<file path="src/rtl/alu_op_sequencer.sv">
// Drives one ALU operation from request to response: load sources, compute, wait for done, read result and overflow.
// Operations with a bad opcode or mismatched matrix dimensions are answered at once without touching the ALU.
module alu_op_sequencer #(
    parameter int STROBE_W = 2,
    parameter int READ_W   = 2,
    parameter int TIMEOUT  = 64
) (
    input  logic         clk,
    input  logic         reset,
    input  logic         req_valid,
    output logic         req_ready,
    input  logic [6:0]   req_op,
    input  logic [261:0] req_a,
    input  logic [261:0] req_b,
    output logic [261:0] bus_out,
    output logic         bus_oe,
    input  logic [261:0] bus_in,
    output logic         alu_enable,
    output logic         alu_in1,
    output logic         alu_in2,
    output logic         alu_compute,
    output logic         alu_out,
    output logic         alu_over,
    output logic [6:0]   alu_operation,
    output logic         alu_reset,
    input  logic         alu_done,
    output logic         rsp_valid,
    input  logic         rsp_ready,
    output logic [261:0] rsp_result,
    output logic [261:0] rsp_overflow,
    output logic [1:0]   rsp_status
);

    localparam logic [2:0] S_IDLE     = 3'd0;
    localparam logic [2:0] S_LOAD1    = 3'd1;
    localparam logic [2:0] S_LOAD2    = 3'd2;
    localparam logic [2:0] S_COMPUTE  = 3'd3;
    localparam logic [2:0] S_WAIT     = 3'd4;
    localparam logic [2:0] S_READ_RES = 3'd5;
    localparam logic [2:0] S_READ_OVF = 3'd6;
    localparam logic [2:0] S_RESP     = 3'd7;

    localparam logic [1:0] ST_OK      = 2'b00;
    localparam logic [1:0] ST_TIMEOUT = 2'b01;
    localparam logic [1:0] ST_BAD     = 2'b10;

    localparam logic [15:0] STROBE_LAST = 16'(STROBE_W);
    localparam logic [15:0] RES_LAST    = 16'(READ_W - 1);
    localparam logic [15:0] OVF_LAST    = 16'(READ_W);
    localparam logic [15:0] WAIT_LAST   = 16'(TIMEOUT - 1);

    logic [2:0]   state;
    logic [15:0]  cnt;
    logic [6:0]   op_r;
    logic [261:0] a_r;
    logic [261:0] b_r;
    logic [2:0]   done_sync;
    logic         done_seen;
    logic         alu_reset_r;
    logic         done_edge;
    logic         accept;
    logic         skip_load2;
    logic         strobe_phase;

    function automatic logic [1:0] precheck(input logic [6:0] op, input logic [261:0] a,
                                            input logic [261:0] b);
        logic [4:0] kind;
        logic [1:0] st;
        kind = op[4:0];
        st   = ST_OK;
        if (kind == 5'd0 || (kind & (kind - 5'd1)) != 5'd0)
            st = ST_BAD;
        else if (op[5]) begin
            if ((kind[4] || kind[3] || kind[1]) && a[261:256] != b[261:256])
                st = ST_BAD;
            else if (kind[2] && a[258:256] != b[261:259])
                st = ST_BAD;
        end
        return st;
    endfunction

    assign accept     = req_valid && (state == S_IDLE);
    assign done_edge  = done_sync[1] && !done_sync[2];
    assign skip_load2 = op_r[5] && op_r[0];

    // Sources are only driven while a load state is active, so they need no reset.
    always_ff @(posedge clk) begin
        if (accept) begin
            a_r <= req_a;
            b_r <= req_b;
        end
    end

    always_ff @(posedge clk or posedge reset) begin
        if (reset) begin
            state        <= S_IDLE;
            cnt          <= '0;
            op_r         <= '0;
            rsp_result   <= '0;
            rsp_overflow <= '0;
            rsp_status   <= ST_OK;
            done_sync    <= '0;
            done_seen    <= 1'b0;
            alu_reset_r  <= 1'b0;
        end else begin
            done_sync   <= {done_sync[1:0], alu_done};
            alu_reset_r <= 1'b0;
            if (done_edge)
                done_seen <= 1'b1;
            case (state)
                S_IDLE: begin
                    if (req_valid) begin
                        op_r         <= req_op;
                        done_seen    <= 1'b0;
                        cnt          <= '0;
                        rsp_result   <= '0;
                        rsp_overflow <= '0;
                        rsp_status   <= precheck(req_op, req_a, req_b);
                        state        <= (precheck(req_op, req_a, req_b) == ST_OK) ? S_LOAD1 : S_RESP;
                    end
                end
                S_LOAD1, S_LOAD2, S_COMPUTE: begin
                    if (cnt == STROBE_LAST) begin
                        cnt <= '0;
                        if (state == S_LOAD1)
                            state <= skip_load2 ? S_COMPUTE : S_LOAD2;
                        else if (state == S_LOAD2)
                            state <= S_COMPUTE;
                        else
                            state <= S_WAIT;
                    end else begin
                        cnt <= cnt + 16'd1;
                    end
                end
                S_WAIT: begin
                    // A done already latched beats a timeout landing in the same cycle.
                    if (done_seen) begin
                        cnt   <= '0;
                        state <= S_READ_RES;
                    end else if (cnt == WAIT_LAST) begin
                        cnt         <= '0;
                        rsp_status  <= ST_TIMEOUT;
                        alu_reset_r <= 1'b1;
                        state       <= S_RESP;
                    end else begin
                        cnt <= cnt + 16'd1;
                    end
                end
                S_READ_RES: begin
                    if (cnt == RES_LAST) begin
                        rsp_result <= bus_in;
                        cnt        <= '0;
                        state      <= S_READ_OVF;
                    end else begin
                        cnt <= cnt + 16'd1;
                    end
                end
                S_READ_OVF: begin
                    if (cnt == OVF_LAST) begin
                        rsp_overflow <= bus_in;
                        cnt          <= '0;
                        state        <= S_RESP;
                    end else begin
                        cnt <= cnt + 16'd1;
                    end
                end
                S_RESP: begin
                    if (rsp_ready)
                        state <= S_IDLE;
                end
                default: state <= S_IDLE;
            endcase
        end
    end

    // Outputs decode straight from state so an async reset releases the bus at once.
    assign strobe_phase  = (cnt != 16'd0);
    assign req_ready     = (state == S_IDLE);
    assign bus_oe        = (state == S_LOAD1) || (state == S_LOAD2);
    assign bus_out       = (state == S_LOAD1) ? a_r : ((state == S_LOAD2) ? b_r : '0);
    assign alu_in1       = (state == S_LOAD1) && strobe_phase;
    assign alu_in2       = (state == S_LOAD2) && strobe_phase;
    assign alu_compute   = (state == S_COMPUTE) && strobe_phase;
    assign alu_out       = (state == S_READ_RES);
    assign alu_over      = (state == S_READ_OVF) && strobe_phase;
    assign alu_enable    = alu_out || alu_over;
    assign alu_operation = op_r;
    assign alu_reset     = alu_reset_r;
    assign rsp_valid     = (state == S_RESP);

endmodule

</file>
<file path="config.mk">
export PLATFORM = asap7
export DESIGN_NAME = alu_op_sequencer
export DESIGN_NICKNAME = d
export VERILOG_FILES = /design/src/rtl/alu_op_sequencer.sv
export SDC_FILE = /design/constraint.sdc
export NUM_CORES = 2
export LEC_CHECK = 0
export BUFFER_PORTS_ARGS = -buffer_cell BUFx2_ASAP7_75t_R
export CORE_AREA = 0.5 0.5 54 54.2
export CORNER = WC
export CTS_BUF_LIST = BUFx16f_ASAP7_75t_R
export CTS_CLUSTER_SIZE = 14
export DETAILED_ROUTE_END_ITERATION = 10
export DIE_AREA = 0 0 54.5 54.7
export HOLD_SLACK_MARGIN = 3.0
export PLACE_DENSITY_LB_ADDON = 0.25
export SYNTH_ARGS = -nofsm -noshare
export SYNTH_HDL_FRONTEND = slang
export SYNTH_SLANG_ARGS = --single-unit
</file>
<file path="constraint.sdc">
# times in ps, capacitances in fF
create_clock -name clk -period 3700 [get_ports clk]
set_input_delay 185 -clock clk [delete_from_list [all_inputs] [get_ports clk]]
set_output_delay 185 -clock clk [all_outputs]
set_load 2 [all_outputs]
</file>
== Word level (Yosys, flattened, before mapping) ==
Index checks and enable logic that the tools add are counted.
Widths: inputs -> output; s select.
Word-level totals
  output and inout port bits: 805
  input bits: 798
  bits in registers: 1081
Operators by class
  mux-type cells: 40
  reduce and logical (&&, ||, !) cells: 32
  bitwise gates (word level): 1
  $add $sub $neg: 2
  equality and inequality tests: 20
Operator list (number)
  $mux 262: 5
  $pmux 262 s2: 2
  $mux 16: 5
  $pmux 16 s4: 1
  $mux 3: 10
  $pmux 3 s6: 1
  $add 16x1->16 const B: 1
  $eq 16x1->1 const B: 1
  $eq 16x2->1 const B: 1
  $eq 16x6->1 const B: 1
  $mux 2: 8
  $reduce_bool 16->1: 1
  $eq 3x3->1 const B: 4
  $ne 2x2->1 const B: 5
  $logic_and 1x1->1: 9
  $mux 1: 7
  $eq 3x2->1 const B: 2
  $ne 6x6->1: 1
  $reduce_and 3->1: 2
  $reduce_and 6->1: 1
  $reduce_bool 2->1: 3
  $and 5x5->5: 1
  $logic_not 5->1: 1
  $logic_or 1x1->1: 5
  15 further kinds: 17

== Depth between registers and ports, before layout ==
  word-level depth: 12
  mapped depth: 9
  depth with buffers taken out: 6

== Least setup slack after synthesis ==
Ideal clock, no wire load.
  path kind: flip-flop to output port
  from: reg state[2]
  to: out bus_out[181]
  setup slack: 3077.2 ps
  stages on the path, launching flop included: 8
  data required time: 3515.0 ps
  buffers on the path: 4
  data arrival time: 437.8 ps
  cell sequence: DFFASRHQNx1 BUFx2 NAND2x1 OR2x2 BUFx2 BUFx2 BUFx2 OAI22x1
Between the ends
  longest elaborated chain between the ends: 3
  elaborated cells on any way between the ends: 4
  those cells by class: eq/ne (2); mux (2)
RTL lines
  start: declaration: line 52  | logic [2:0] state;
  start signal: assignment: line 119  | state <= (precheck(req_op, req_a, req_b) == ST_OK) ? S_LOAD1 : S_RESP;
  start signal: assignment: line 126  | state <= skip_load2 ? S_COMPUTE : S_LOAD2;
  $eq 3x2->1: line 180  | assign bus_out = (state == S_LOAD1) ? a_r : ((state == S_LOAD2) ? b_r : '0);
  $mux 262: line 180
  $mux 262 (*): line 180
  end: declaration: line 15  | output logic [261:0] bus_out,
Mark *: on every way between the ends. The rest lies on a longest branch, timed or not.

== Worst setup path after layout ==
  from: reg state[2]
  to: out bus_out[194]
The elaborated chain is that of the path after synthesis.

==> results.md <==
- Endpoints failing setup: 0
- Highest clock rate: 764 MHz
- Top post-synthesis cells by count: 796 x AO21x1, 557 x DFFASRHQNx1, 550 x INVx1, 528 x NOR2x1, 524 x DFFHQNx1
- Busiest grt layer: M2
- Synth Warn #: 1
- Power per cell area: 1690 nW/um^2
- Num ports: 1603
- Area growth, synth to finish: 25.3%
- MaxCap Viol Count: 0
- Req. time, crit path: 3515 ps
- Worst hold path class: in2reg
- Crit end category: primary output
- Inserted Clock Buffers: 91
- CP Max Fanout: 50
- Clock Latency Late Sink: 148 ps
- Grt M2 use: 0.227
- Post-route cell area: between 800 and 900 um^2
- Syn Area/Cell: 0.147 um^2
- CTS root buf: BUFx16f
- Nets: between 7000 and 8000
- CTS clk-pin slew, worst paths: 18 ps
- Netlist cell types: 33
- DR pass1 iterations: 4
- First-pass GRT wire length: 35400 um
- Crit path top cell by count: BUFx5
- # hold bufs at CTS: 0
- Worst slew pin tran: ~330 ps
- Initial Utilization: 0.234
- Unrepaired setup endpoints after global routing: false
- CTS sink cnt: 1081
- CP startpoint kind: register
- Count leader, synth: AO21x1
- Slowest stage cell, crit path: DFFASRHQNx1
- Lkg Pwr: 9120 nW
- GR Util M3: 0.166
- Max IR drop VDD: 0.000610 V
- M4 Resource Use GR: 0.0694
- CP cell instances: NAND2x1, OR2x2, BUFx5, BUFx5, BUFx5, BUFx5, OAI22x1, BUFx2
- Power Total: roughly 1.4 mW
- Initial DRC count: 1626
- CTS resizes: 0
- Final hold slack: approximately 42 ps
- Largest net degree at the start of global routing: 96
- Share of post-route cells with drive strength above 1: 0.324
- Part of the cycle the worst path needs: 0.354
- Share of the synthesized area in the top cell type: 0.316
- Final wirelength: 26700 um
- Vias post-DR: 54500
- Final antenna-violating net count: 0
- Inserted Diodes: 0
- Slew Viols, Final: 30
- Placed cells: 6972
- Seq/Total Area, Yosys: 0.545
- Final Hold Viols: 0
- Clock buffer depth: 4
- CTS tree: built
- Detailed-route DRC error count: 0
- Minimum clock period: 1309 ps
- Core box area: ~2900 um^2
- Row cnt: 198
- WS Path Type: reg2out
- Failing checks: slew limit
- Vias in the first global route: 46500
- WL per Instance: roughly 3.8 um
- DR vias/cell: 7.69
- Post-synth top area cell: DFFASRHQNx1
- Hpwl dp: just over 20000 um
- All-Layer GR Usage: 0.102
- Non-Filler Instances: 7093
- CTS H-tree depth: 3
- Die Wd: 54.5 um
- Slew headroom: -0.0440
- Die H: 54.7 um
- Setup TNS: 0 ps
- Syn Std Cell Area: 668 um^2
- Fillers: about 13000
- Largest stage delay, worst path: 156 ps
- Post-CTS setup buffer count: 0
- Total placed instance area: 804 um^2
- Number of port buffers: 1602
- Worst EP arrival: 1124 ps
- Synth top area cells: DFFASRHQNx1 32%, DFFHQNx1 23%, AO21x1 10%
- Fin Clk Skew: 15.8 ps
- RePlAce Congestion: 0.632
- Mapped Cells: about 4600
- Post-synth ARST share: 0.515
- Most used DFF post-synth: DFFASRHQNx1
- Status: complete, but fails checks
- Number of synthesized register bits: 1081
- DIE AREA: 2980 um^2
- Grt ovf: 0
[power by group]
group	switching, mW	internal, mW
logic	0.314	0.273
clock network	0.106	0.135
registers	0.0929	0.483
[final timing paths]
path                                   startpoint                     endpoint  slack (ps)  depth (start not counted)
max                          state[2]$_DFFE_PP0P_                 bus_out[194]        2391                          8
min reg2reg                done_sync[0]$_DFF_PP0_       done_sync[1]$_DFF_PP0_          68                          1
min in group asynchronous                   reset  rsp_result[160]$_DFFE_PP0P_          78                          2
min                                      alu_done       done_sync[0]$_DFF_PP0_          42                          1
max in group asynchronous                   reset  rsp_result[261]$_DFFE_PP0P_        3077                          5
max reg2reg                  state[2]$_DFFE_PP0P_            a_r[91]$_DFFE_PP_        2607                          8
[layout by cell type (no fill, tap or decap), types with 13 or more instances in the layout]
master          n
BUFx2        1609
AO21x1        796
INVx1         571
DFFASRHQNx1   557
TIEHIx1       557
NOR2x1        528
DFFHQNx1      524
OA21x2        278
AND3x1        273
AO32x1        262
OAI22x1       262
BUFx16f        92
BUFx5          43
BUFx3          19
AND2x2         17
XOR2x2         16
NAND2x1        13
[state kept, by name, indices dropped and copies added, names as in the netlist]
signal and flops:
a_r 262, b_r 262, rsp_overflow 262, rsp_result 262
cnt 16, alu_operation 7, done_sync 3, state 3
rsp_status 2, alu_reset 1, done_seen 1
[metal layers]
layer | wire, um | vias up
M7 | 3 | -
M6 | 1 | 16
M5 | 2360 | 30
M4 | 4440 | 1289
M3 | 10300 | 4562
M2 | 9610 | 29900
M1 | - | 18700
[cell type report]
| type | instances | area [um^2] | share of cell area |
|---|---|---|---|
| repair buffers | 1679 | 125 | 0.150 |
| clock buffers | 92 | 29.5 | 0.0353 |
| tie cells | 557 | 24.4 | 0.0291 |
| clock inverters | 28 | 2.11 | 0.00253 |
| multi-input cells | 2510 | 249 | 0.298 |
| well taps | 596 | 17.4 | 0.0208 |
| flip-flops and latches | 1081 | 364 | 0.435 |
| inverters | 550 | 24.1 | 0.0288 |
[metrics by stage]
step / utilization / setup WS [ps]
floorplan: - / 775
global placement: 0.281 / 2594
detailed placement: 0.281 / 2575
CTS: 0.292 / 2397
global route: 0.293 / 2349
finish: 0.293 / 2391
[worst max-delay path: cells and delay by family (launching register included)]
kind                   cells  cell delay (ps)
and+or+nand+nor            2              158
DFF                        1              156
AOI/OAI and AO/OA          1               43
buffers and inverters      5              505
[logic make-up (layout without fill, tap and decap cells)]
kind of cell    count (synthesis)  count (layout)  synth area share
flops                        1081            1081             0.545
simple gates                  878             878             0.116
buf+inv                       963            2349            0.0813
other cells                     1             557         0.0000655
compound gates               1613            1613             0.253
xor+xnor                       19              19           0.00456
Note: power is estimated with default switching activity, not from simulation.
